### src/rtl/vga_pkg.sv
// Shared VGA definitions: active-area size, colour type and constants, and
// the foreground palette used by the bouncing-box generator.
package vga_pkg;

    localparam int H_ACTIVE = 640;
    localparam int V_ACTIVE = 480;

    // One 12-bit pixel, red in the top nibble.
    typedef struct packed {
        logic [3:0] r;
        logic [3:0] g;
        logic [3:0] b;
    } rgb_t;

    localparam rgb_t RGB_BLACK      = 12'h000;
    localparam rgb_t RGB_BACKGROUND = 12'h004;

    // Foreground palette, entry 0 in the lowest slot: red, green, blue, yellow.
    localparam rgb_t [3:0] PALETTE = {12'hFF0, 12'h00F, 12'h0F0, 12'hF00};

    function automatic rgb_t palette_colour(input logic [1:0] idx);
        return PALETTE[idx];
    endfunction

endpackage

### src/rtl/box_axis.sv
// One axis of the bouncing box: position in 0..LIMIT, a direction bit
// (1 = increasing) and a bounce flag raised in the cycle the axis reverses.
module box_axis #(
    parameter int LIMIT = 608,
    parameter int STEP  = 2
) (
    input  logic       CLK,
    input  logic       RST,
    input  logic       STEP_EN,
    output logic [9:0] POS,
    output logic       DIR,
    output logic       BOUNCE
);

    // Arithmetic is one bit wider than the position so POS+STEP never wraps.
    localparam logic [10:0] LIMIT_W = 11'(LIMIT);
    localparam logic [10:0] STEP_W  = 11'(STEP);

    logic [9:0]  pos_q, pos_d;
    logic        dir_q, dir_d;
    logic [10:0] pos_ext;
    logic [10:0] fwd;

    assign pos_ext = {1'b0, pos_q};
    assign fwd     = pos_ext + STEP_W;

    // Next position/direction for one frame step, clamping at either wall.
    always_comb begin
        // NOTE: every output of this block is defaulted first so no path leaves it unassigned (no latch).
        pos_d  = pos_q;
        dir_d  = dir_q;
        BOUNCE = 1'b0;
        if (STEP_EN) begin
            if (dir_q) begin
                if (fwd < LIMIT_W) begin
                    pos_d = fwd[9:0];
                end else begin
                    pos_d  = LIMIT_W[9:0];
                    dir_d  = 1'b0;
                    BOUNCE = 1'b1;
                end
            end else begin
                if (pos_ext > STEP_W) begin
                    pos_d = 10'(pos_ext - STEP_W);
                end else begin
                    pos_d  = '0;
                    dir_d  = 1'b1;
                    BOUNCE = 1'b1;
                end
            end
        end
    end

    // Position and direction registers; reset parks the box at 0 heading up.
    always_ff @(posedge CLK) begin
        // NOTE: state is written with <= so every register samples pre-edge values.
        if (RST) begin
            pos_q <= '0;
            dir_q <= 1'b1;
        end else begin
            pos_q <= pos_d;
            dir_q <= dir_d;
        end
    end

    assign POS = pos_q;
    assign DIR = dir_q;

endmodule

### src/rtl/bounce_box_gen.sv
// Bouncing-box pattern generator: moves a square once per frame, counts
// wall bounces, cycles the box colour on each bounce, and registers one
// pixel colour per pixel-enable from the incoming raster coordinates.
module bounce_box_gen
    import vga_pkg::*;
#(
    parameter int BOX_SIZE = 32,
    parameter int STEP     = 2,
    parameter int WIDTH    = H_ACTIVE,
    parameter int HEIGHT   = V_ACTIVE
) (
    input  logic       CLK,
    input  logic       RST,
    input  logic       PIX_EN,
    input  logic [9:0] H_CNT,
    input  logic [9:0] V_CNT,
    input  logic       ACTIVE,
    input  logic       FRAME_START,
    output logic [3:0] VGA_R,
    output logic [3:0] VGA_G,
    output logic [3:0] VGA_B,
    output logic [7:0] BOUNCE_CNT
);

    localparam logic [10:0] BOX_W = 11'(BOX_SIZE);

    logic       frame_step;
    logic [9:0] x_pos, y_pos;
    logic       x_dir, y_dir;
    logic       x_bounce, y_bounce;
    logic       bounce_evt;
    logic       unused_dir;

    logic [7:0] cnt_q, cnt_d;
    logic [1:0] pal_q, pal_d;
    rgb_t       rgb_q, rgb_d;

    logic [10:0] h_ext, v_ext, x_ext, y_ext;
    logic        in_box;

    // A frame step only counts when FRAME_START coincides with a pixel enable.
    assign frame_step = PIX_EN & FRAME_START;

    box_axis #(
        .LIMIT (WIDTH - BOX_SIZE),
        .STEP  (STEP)
    ) u_axis_x (
        .CLK     (CLK),
        .RST     (RST),
        .STEP_EN (frame_step),
        .POS     (x_pos),
        .DIR     (x_dir),
        .BOUNCE  (x_bounce)
    );

    box_axis #(
        .LIMIT (HEIGHT - BOX_SIZE),
        .STEP  (STEP)
    ) u_axis_y (
        .CLK     (CLK),
        .RST     (RST),
        .STEP_EN (frame_step),
        .POS     (y_pos),
        .DIR     (y_dir),
        .BOUNCE  (y_bounce)
    );

    // Directions live inside the axes; the generator only needs the bounce flags.
    assign unused_dir = x_dir ^ y_dir;

    // A corner hit reverses both axes in one frame but is a single event.
    assign bounce_evt = x_bounce | y_bounce;

    // Box test at 11 bits so position + BOX_SIZE cannot overflow.
    assign h_ext  = {1'b0, H_CNT};
    assign v_ext  = {1'b0, V_CNT};
    assign x_ext  = {1'b0, x_pos};
    assign y_ext  = {1'b0, y_pos};
    assign in_box = (h_ext >= x_ext) && (h_ext < x_ext + BOX_W) &&
                    (v_ext >= y_ext) && (v_ext < y_ext + BOX_W);

    // Pixel colour from the current (pre-update) position and palette, plus
    // next bounce count and palette index.
    always_comb begin
        rgb_d = RGB_BLACK;
        if (ACTIVE) begin
            rgb_d = in_box ? palette_colour(pal_q) : RGB_BACKGROUND;
        end
        cnt_d = cnt_q;
        pal_d = pal_q;
        if (bounce_evt) begin
            cnt_d = cnt_q + 8'd1;
            pal_d = pal_q + 2'd1;
        end
    end

    // Colour, counter and palette registers advance only on pixel enables.
    always_ff @(posedge CLK) begin
        if (RST) begin
            rgb_q <= RGB_BLACK;
            cnt_q <= '0;
            pal_q <= '0;
        end else if (PIX_EN) begin
            rgb_q <= rgb_d;
            cnt_q <= cnt_d;
            pal_q <= pal_d;
        end
    end

    assign VGA_R      = rgb_q.r;
    assign VGA_G      = rgb_q.g;
    assign VGA_B      = rgb_q.b;
    assign BOUNCE_CNT = cnt_q;

endmodule

### config.mk
export PLATFORM = asap7
export DESIGN_NAME = bounce_box_gen
export DESIGN_NICKNAME = d
export VERILOG_FILES = /design/src/rtl/vga_pkg.sv /design/src/rtl/box_axis.sv /design/src/rtl/bounce_box_gen.sv
export SDC_FILE = /design/constraint.sdc
export NUM_CORES = 1
export LEC_CHECK = 0
export BUFFER_PORTS_ARGS = -buffer_cell BUFx2_ASAP7_75t_R
export CORE_AREA = 1 1 11.7 11.9
export CORNER = WC
export DETAILED_ROUTE_END_ITERATION = 16
export DIE_AREA = 0 0 12.7 12.9
export PLACE_DENSITY_LB_ADDON = 0.12
export SYNTH_ARGS = -nofsm -noshare
export SYNTH_HDL_FRONTEND = slang
export SYNTH_SLANG_ARGS = --single-unit
### constraint.sdc
# times in ps, capacitances in fF
create_clock -name CLK -period 580 [get_ports CLK]
set_input_delay 0 -clock CLK [delete_from_list [all_inputs] [get_ports CLK]]
set_output_delay 0 -clock CLK [all_outputs]
set_load 0.5 [all_outputs]
==> flow_summary.toml, run 1 <==
[power]
power_density_nw_per_um2 = 2908
p_leak_nw = 655.5
fin_total_pwr_mw = 0.1457
peakVddDrop_v = 0.001598

[synthesis]
postSynthCellCount = 394
ys_ff_latch = 34
avgSynthCellArea_um2 = 0.1136
ys_seq_area_share_pct = 22.15
yosysUniqueCellTypes = 44
syn_nets = 419
ys.warnings.count = 1
yosys_most_used_dff = "DFFHQNx1"
synth_area_um2 = 44.76
synthArstFlopShare_pct = 0

[cells_and_area]
seq_area_um2 = 9.914
nFillCells = 618
mostFrequentLayoutCells = "BUFx2, AO21x1, INVx1"
mostFrequentLayoutCell = "BUFx2"
multi_input_area_um2 = 29.87
fin_area_um2 = 50.10
diodes = 0
nets = 456
area_growth_pct = 11.92
drive_above_1_share_pct = 42.82

[floorplanning]
core_area_um2 = 114.9
die_w_um = 12.70
initial_core_util_pct = 38.96
io_pins = 45
die_h_um = 12.90
rows = 40
dieArea_um2 = 163.8

[route]
antenna_left = 0
drc = 0
vias = 3486
viasPerCell = 6.809
post_drt_wl_per_cell_um = 1.738
first_iter_violations = 83
dr.pass1.iters = 3
routed_wirelength_um = 890

[placed_design]
port_buffers = 42
place_hpwl_um = 662.4
placed_cell_area_um2 = 48.67
gp_congestion = 0.5164

[clock_tree]
clock_latency_ps = 80
cts_sinks = 34
cts-root-buf = "BUFx4"
clock_path_buffers = 2
cts_tree = "done"
htree_levels = 2
cts-buffers-inserted = 5
clk_pin_slew_ps = 32

[critical_path]
slowest_delay_ps = 130
start_kind = "flop"
path_cells = "OR4x1 -> AND2x2 -> XNOR2x1 -> OA21x2 -> AO221x1 -> OR5x1 -> OR2x2 -> OAI21x1 -> BUFx2"
path_buf_inv = 1
arrival_ps = 626
cp.required_ps = 644
end_kind = "flop"
crit_slowest_cell = "DFFHQNx1"
critPathTopFamily = "simple AND/OR/NAND/NOR gates"
critical_path_class = "reg -> reg"
critPathMaxFanout = 11

[timing]
finClkSkew_ps = 5.501
finalSetupViolations = 0
slew_viol_final = 0
fmax_mhz = 1776
finalHoldViolCount = 0
finalCriticalPeriod_ps = 562.9
post-route-period-util_pct = 97.05
max_slew_margin_pct = 28.46
finalSetupTns_ps = 0
rsz0062_at_grt = "no"
worst_pin_slew_ps = 228.9

[global_routing]
grt.total_usage_pct = 6.727
grt_pass1_vias = 3190
grt-ovfl-total = 0
grt_max_degree = 21
grt_pass1_wl_um = 1472

[outcome]
outcome = "complete, no violations"

[run]
cap_violations = 0

[hold_path]
hold_class = "in -> reg"
cell usage after synthesis, types with 4 or more instances:
library cell,number,share of area (%)
XOR2x2,6,2.1
BUFx2,34,5.5
AND2x2,21,4.1
AND3x1,24,4.7
NOR2x1,12,2.3
AOI21x1,8,2.1
AOI211x1,8,3.1
NAND2x1,22,4.3
AND4x1,4,0.91
OR3x1,17,3.3
DFFHQNx1,34,22
MAJx2,5,1.5
AO221x1,7,2.3
OR4x1,4,0.91
AO32x1,7,1.8
OA21x2,26,5.9
XNOR2x2,6,2.1
OA211x2,14,3.6
AO21x1,40,7.8
INVx1,39,3.8
OR2x2,11,2.1
AO22x1,4,1.2
metal layers:
| metal | GRT usage (%) | up-vias | wire, um |
|---|---|---|---|
| M6 | 0 | 0 | 0 |
| M2 | 16.86 | 1881 | 407 |
| M4 | 1.756 | 18 | 53 |
| M1 | - | 1456 | - |
| M3 | 12.51 | 131 | 407 |
| M5 | 1.716 | 0 | 22 |
| M7 | 0 | - | 0 |
logic make-up (layout without fill, tap and decap cells):
group,after synthesis,count (layout),synth area share (%)
AO/OA/AOI/OAI,130,130,32.96
AND/OR/NAND/NOR,131,131,27.23
adder cells (fa/ha/maj),5,5,1.466
flip-flops,34,34,22.15
XOR/XNOR,14,14,5.081
buffers and inverters,80,118,11.11
flip-flops by register name, summed over array words and instances, names as in the netlist:
name and flops:
pal_q 2, VGA_R 1, VGA_B 2, VGA_G 1, u_axis_x.POS 9, u_axis_x.DIR 1
u_axis_y.DIR 1, u_axis_y.POS 9, BOUNCE_CNT 8
tightest hold or removal path: stages:
cell,delay [ps]
BUFx2,19
BUFx2,61
AOI21x1,25
metrics by stage:
step           utilization [%]  hold WS, ps  setup slack [ps]  cells
2_1_floorplan                -        42.46             49.41    394
3_3_place_gp             42.36        67.01             30.60    498
3_5_place_dp             42.36        66.68             26.93    498
4_1_cts                  43.60        4.134             20.99    512
5_1_grt                  43.60        7.055             2.526    512
6_report                 43.60        6.330             17.09    512
path summary, 6_finish.rpt:
check | endpoint | slack [ps] | cells past startpoint | startpoint
setup reg to reg | VGA_B[1] | 17 | 9 | u_axis_y.POS[6]
hold / removal | VGA_G[2] | 6 | 3 | RST
setup / recovery | VGA_B[1] | 17 | 9 | u_axis_y.POS[6]
hold reg to reg | VGA_G[2] | 102 | 2 | VGA_G[2]
report_power, final:
group	switching (mW)	internal (mW)
combinational	0.0204	0.0216
clock	0.0196	0.0240
sequential	0.00228	0.0572
area by class of cell:
type                            count  area share, %
Clock buffer                        7          1.834
Sequential cell                    34          19.79
Timing Repair Buffer               71          10.54
Inverter                           39          3.405
Clock inverter                      1         0.1455
Multi-Input combinational cell    280          59.63
Tap cell                           80          4.657
timing repair:
item	CTS	global route
hold buffers	6	0
resized for setup	0	0
setup buffers	0	0
endpoints found under the hold margin	13	0
Note: power is estimated with default switching activity, not from simulation.
==> run 2: changes to the inputs <==
Settings changed: CELL_PAD_IN_SITES_DETAIL_PLACEMENT set to 1, CELL_PAD_IN_SITES_GLOBAL_PLACEMENT set to 1, TNS_END_PERCENT set to 30.
==> flow_summary.toml, run 2 (synthesis results as in run 1) <==
[cells_and_area]
fin_area_um2 = 49.75
nets = 455
area_growth_pct = 11.14
diodes = 0
drive_above_1_share_pct = 42.79
final_core_util_pct = 43.30
mostFrequentLayoutCells = "BUFx2, AO21x1, INVx1"
mostFrequentLayoutCell = "BUFx2"

[power]
seqPwrFrac_pct = 43.5
switching_share_pct = 30.77
power_density_nw_per_um2 = 2747
peakVddDrop_v = 0.001638
p_int_mw = 0.09395
p_sw_mw = 0.04204
p_leak_nw = 648.6
power_frac_comb_pct = 31.4
p_clk_share_pct = 25.1

[floorplanning]
dieArea_um2 = 163.8
core_area_um2 = 114.9
die_h_um = 12.90
io_pins = 45
initial_core_util_pct = 38.96
rows = 40
die_w_um = 12.70

[clock_tree]
cts_sinks = 34
cts_tree = "done"
clock_latency_ps = 81
cts-root-buf = "BUFx4"
clock_path_buffers = 2
clk_pin_slew_ps = 35
cts-buffers-inserted = 5
cts_setup_buffers = 0
htree_levels = 2

[route]
first_iter_violations = 99
dr_wl_m3_um = 463
wl_m2_um = 437
vias = 3540
m4WireLength_um = 55
antenna_left = 0
post_drt_wl_per_cell_um = 1.910
viasPerCell = 6.941
drc = 0
routed_wirelength_um = 974
dr.pass1.iters = 4
top_layer = "M5"

[critical_path]
start_kind = "flop"
end_kind = "flop"
cp.required_ps = 643
critPathMaxFanout = 11
arrival_ps = 627
critical_path_class = "reg -> reg"

[timing]
worst_pin_slew_ps = 225.3
finClkSkew_ps = 5.798
finalHoldViolCount = 0
post-route-period-util_pct = 97.25
finalSetupTns_ps = 0
finalSetupViolations = 0
rsz0062_at_grt = "no"
fmax_mhz = 1773
finalCriticalPeriod_ps = 564.0
max_slew_margin_pct = 29.60
timing.hold.ws_ps = 3.935
slew_viol_final = 0

[global_routing]
grt.total_usage_pct = 7.354
grt_pass1_vias = 3414
grt_max_degree = 21
grt-ovfl-total = 0
grt_pass1_wl_um = 1599

[run]
cap_violations = 0

[placed_design]
port_buffers = 42
placed_cell_area_um2 = 48.60
place_hpwl_um = 726.7
gp_congestion = 0.5276

[hold_path]
hold_class = "in -> reg"

[outcome]
outcome = "complete, no violations"
run 2: cell types whose count changed in the layout (fill, tap and decap cells not counted):
cell      change
BUFx4f        +1
BUFx2         -1
DFFHQNx1      -1
DFFHQNx2      +1
BUFx10        -2
run 2: power groups by stage:
stage	combinational, mW	sequential, mW	clock, mW
floorplan	0.0370	0.0608	0
global placement	0.0424	0.0616	0
detailed placement	0.0426	0.0615	0
CTS	0.0432	0.0594	0.0350
global route	0.0454	0.0596	0.0370
finish	0.0429	0.0594	0.0343
run 2: path summary, 6_finish.rpt:
check,slack (ps),end,depth (start not counted),startpoint
hold reg to reg,99,VGA_G[2],2,VGA_G[2]
setup / recovery,16,VGA_B[1],10,u_axis_y.POS[5]
hold / removal,4,u_axis_x.POS[5],3,RST
setup reg to reg,16,VGA_B[1],10,u_axis_y.POS[5]
run 2: metrics by stage:
step                setup WS, ps  cells  power (mW)
finish                     15.98    510      0.1366
global route               3.020    510      0.1420
CTS                        20.12    510      0.1376
detailed placement         27.32    497      0.1041
global placement           33.04    497      0.1039
floorplan                  49.41    394     0.09789
run 2: worst max-delay path: stages (launching register included):
cell and delay, ps:
DFFHQNx1 102, BUFx6f 46, AO21x1 34, AO22x1 38, OA211x2 56, OA21x2 38
AO221x1 43, OR5x1 91, OR2x2 49, OAI21x1 19, BUFx2 29
run 2: layout make-up:
cell class | instances | area (um2)
Fill cell | 792 | 65.14
Clock buffer | 6 | 0.6269
Tap cell | 80 | 2.333
Sequential cell | 34 | 9.929
Clock inverter | 1 | 0.07290
Inverter | 39 | 1.706
Timing Repair Buffer | 70 | 5.205
Multi-Input combinational cell | 280 | 29.87
run 2: metal layers:
layer / vias to the layer above / GRT usage (%)
M1: 1454 / -
M2: 1944 / 17.86
M3: 124 / 14.47
M4: 18 / 1.659
M5: 0 / 1.716
M6: 0 / 0
M7: - / 0
run 2: repair_timing:
action,4_1_cts,5_1_grt
hold buffers,6,0
hold endpoints to repair,13,0
gates resized for setup,0,1
setup endpoints to repair,0,2
==> run 3: changes to the inputs <==
Clock period 580 ps to 674 ps, I/O delays scaled along.
==> flow_summary.toml, run 3 (synthesis results as in run 1) <==
[outcome]
outcome = "complete, no violations"

[cells_and_area]
diodes = 0
seq_area_um2 = 9.914
area_growth_pct = 11.27
final_cells = 503
nets = 447
multi_input_area_um2 = 29.87
nFillCells = 799
drive_above_1_share_pct = 41.61
mostFrequentLayoutCell = "BUFx2"
mostFrequentLayoutCells = "BUFx2, AO21x1, INVx1"

[global_routing]
grt_util_m3_pct = 14.30
grt.total_usage_pct = 7.091
grt_use_m4_pct = 1.539
grt_pass1_wl_um = 1544
busiest_layer = "M2"
grt_max_degree = 21
m2_usage_pct = 16.60
grt_pass1_vias = 3389
grt-ovfl-total = 0

[route]
antenna_left = 0
first_iter_violations = 95
post_drt_wl_per_cell_um = 1.865
dr.pass1.iters = 4
vias = 3484
viasPerCell = 6.926
routed_wirelength_um = 938
drc = 0

[clock_tree]
cts-buffers-inserted = 5
cts.repair.resized = 0
clock_path_buffers = 2
htree_levels = 2
cts_tree = "done"
cts_sinks = 34
clk_pin_slew_ps = 37
cts-root-buf = "BUFx4"
clock_latency_ps = 81

[floorplanning]
die_h_um = 12.90
die_w_um = 12.70
io_pins = 45
dieArea_um2 = 163.8
initial_core_util_pct = 38.96
rows = 40
core_area_um2 = 114.9

[hold_path]
hold_class = "in -> reg"

[power]
peakVddDrop_v = 0.002611
fin_total_pwr_mw = 0.1397
power_density_nw_per_um2 = 2805
p_leak_nw = 649.4

[timing]
finalHoldViolCount = 0
finalSetupTns_ps = 0
finalCriticalPeriod_ps = 583.3
post-route-period-util_pct = 86.54
finClkSkew_ps = 6.395
fmax_mhz = 1714
slew_viol_final = 0
worst_pin_slew_ps = 235.6
finalSetupViolations = 0
max_slew_margin_pct = 26.36
rsz0062_at_grt = "no"

[placed_design]
gp_congestion = 0.5192
dp_cells = 489
port_buffers = 42
place_hpwl_um = 702.3

[critical_path]
start_kind = "flop"
cp.required_ps = 737
critical_path_class = "reg -> reg"
end_kind = "flop"
arrival_ps = 647
critPathMaxFanout = 11

[run]
cap_violations = 0
run 3: layout make-up:
| cell class | count | share of cell area (%) |
|---|---|---|
| Inverter | 39 | 3.425 |
| Multi-Input combinational cell | 280 | 59.98 |
| Tap cell | 80 | 4.684 |
| Clock inverter | 1 | 0.1464 |
| Sequential cell | 34 | 19.91 |
| Clock buffer | 7 | 2.781 |
| Timing Repair Buffer | 62 | 9.075 |
run 3: repair_timing:
action,in CTS,in global routing
setup buffers,0,0
hold buffers,6,0
endpoints found under the hold margin,13,0
run 3: worst paths after layout:
path	start	to	slack, ps	cells past startpoint
worst max register to register	u_axis_y.POS[5]	VGA_B[1]	91	9
worst max-delay path	u_axis_y.POS[5]	VGA_B[1]	91	9
worst min-delay path	RST	u_axis_x.POS[5]	3	3
worst min register to register	VGA_G[2]	VGA_G[2]	99	2
run 3: per-layer routing:
layer  vias up  wire length [um]
M1        1439                 -
M2        1901               421
M3         120               446
M4          24                44
M5           0                24
M6           0                 0
M7           -                 0
run 3: per-stage QoR:
step / worst slack [ps] / util (%) / hold WS (ps) / instance area [um2]
finish: 90.72 / 43.35 / 3.294 / 49.81
global route: 79.80 / 43.35 / 6.892 / 49.81
CTS: 95.35 / 43.35 / 2.033 / 49.81
detailed placement: 104.6 / 41.70 / 67.62 / 47.91
global placement: 108.8 / 41.70 / 68.96 / 47.91
floorplan: 143.4 / - / 42.46 / 44.76
run 3: critical path, stage by stage, from the launching register on:
cell and delay (ps):
DFFHQNx1 134, OR3x1 85, AND4x1 39, OR3x1 45, OA21x2 27, AO221x1 46, OR5x1 91, OR2x2 49
OAI21x1 19, BUFx2 29
run 3: report_power, final:
group          internal (mW)  total [mW]  leakage, nW  switching [mW]
Clock                 0.0342      0.0522         29.1          0.0180
Combinational         0.0182      0.0359          531          0.0173
Sequential            0.0492      0.0515         89.0         0.00226
Total                  0.102       0.140          649          0.0375
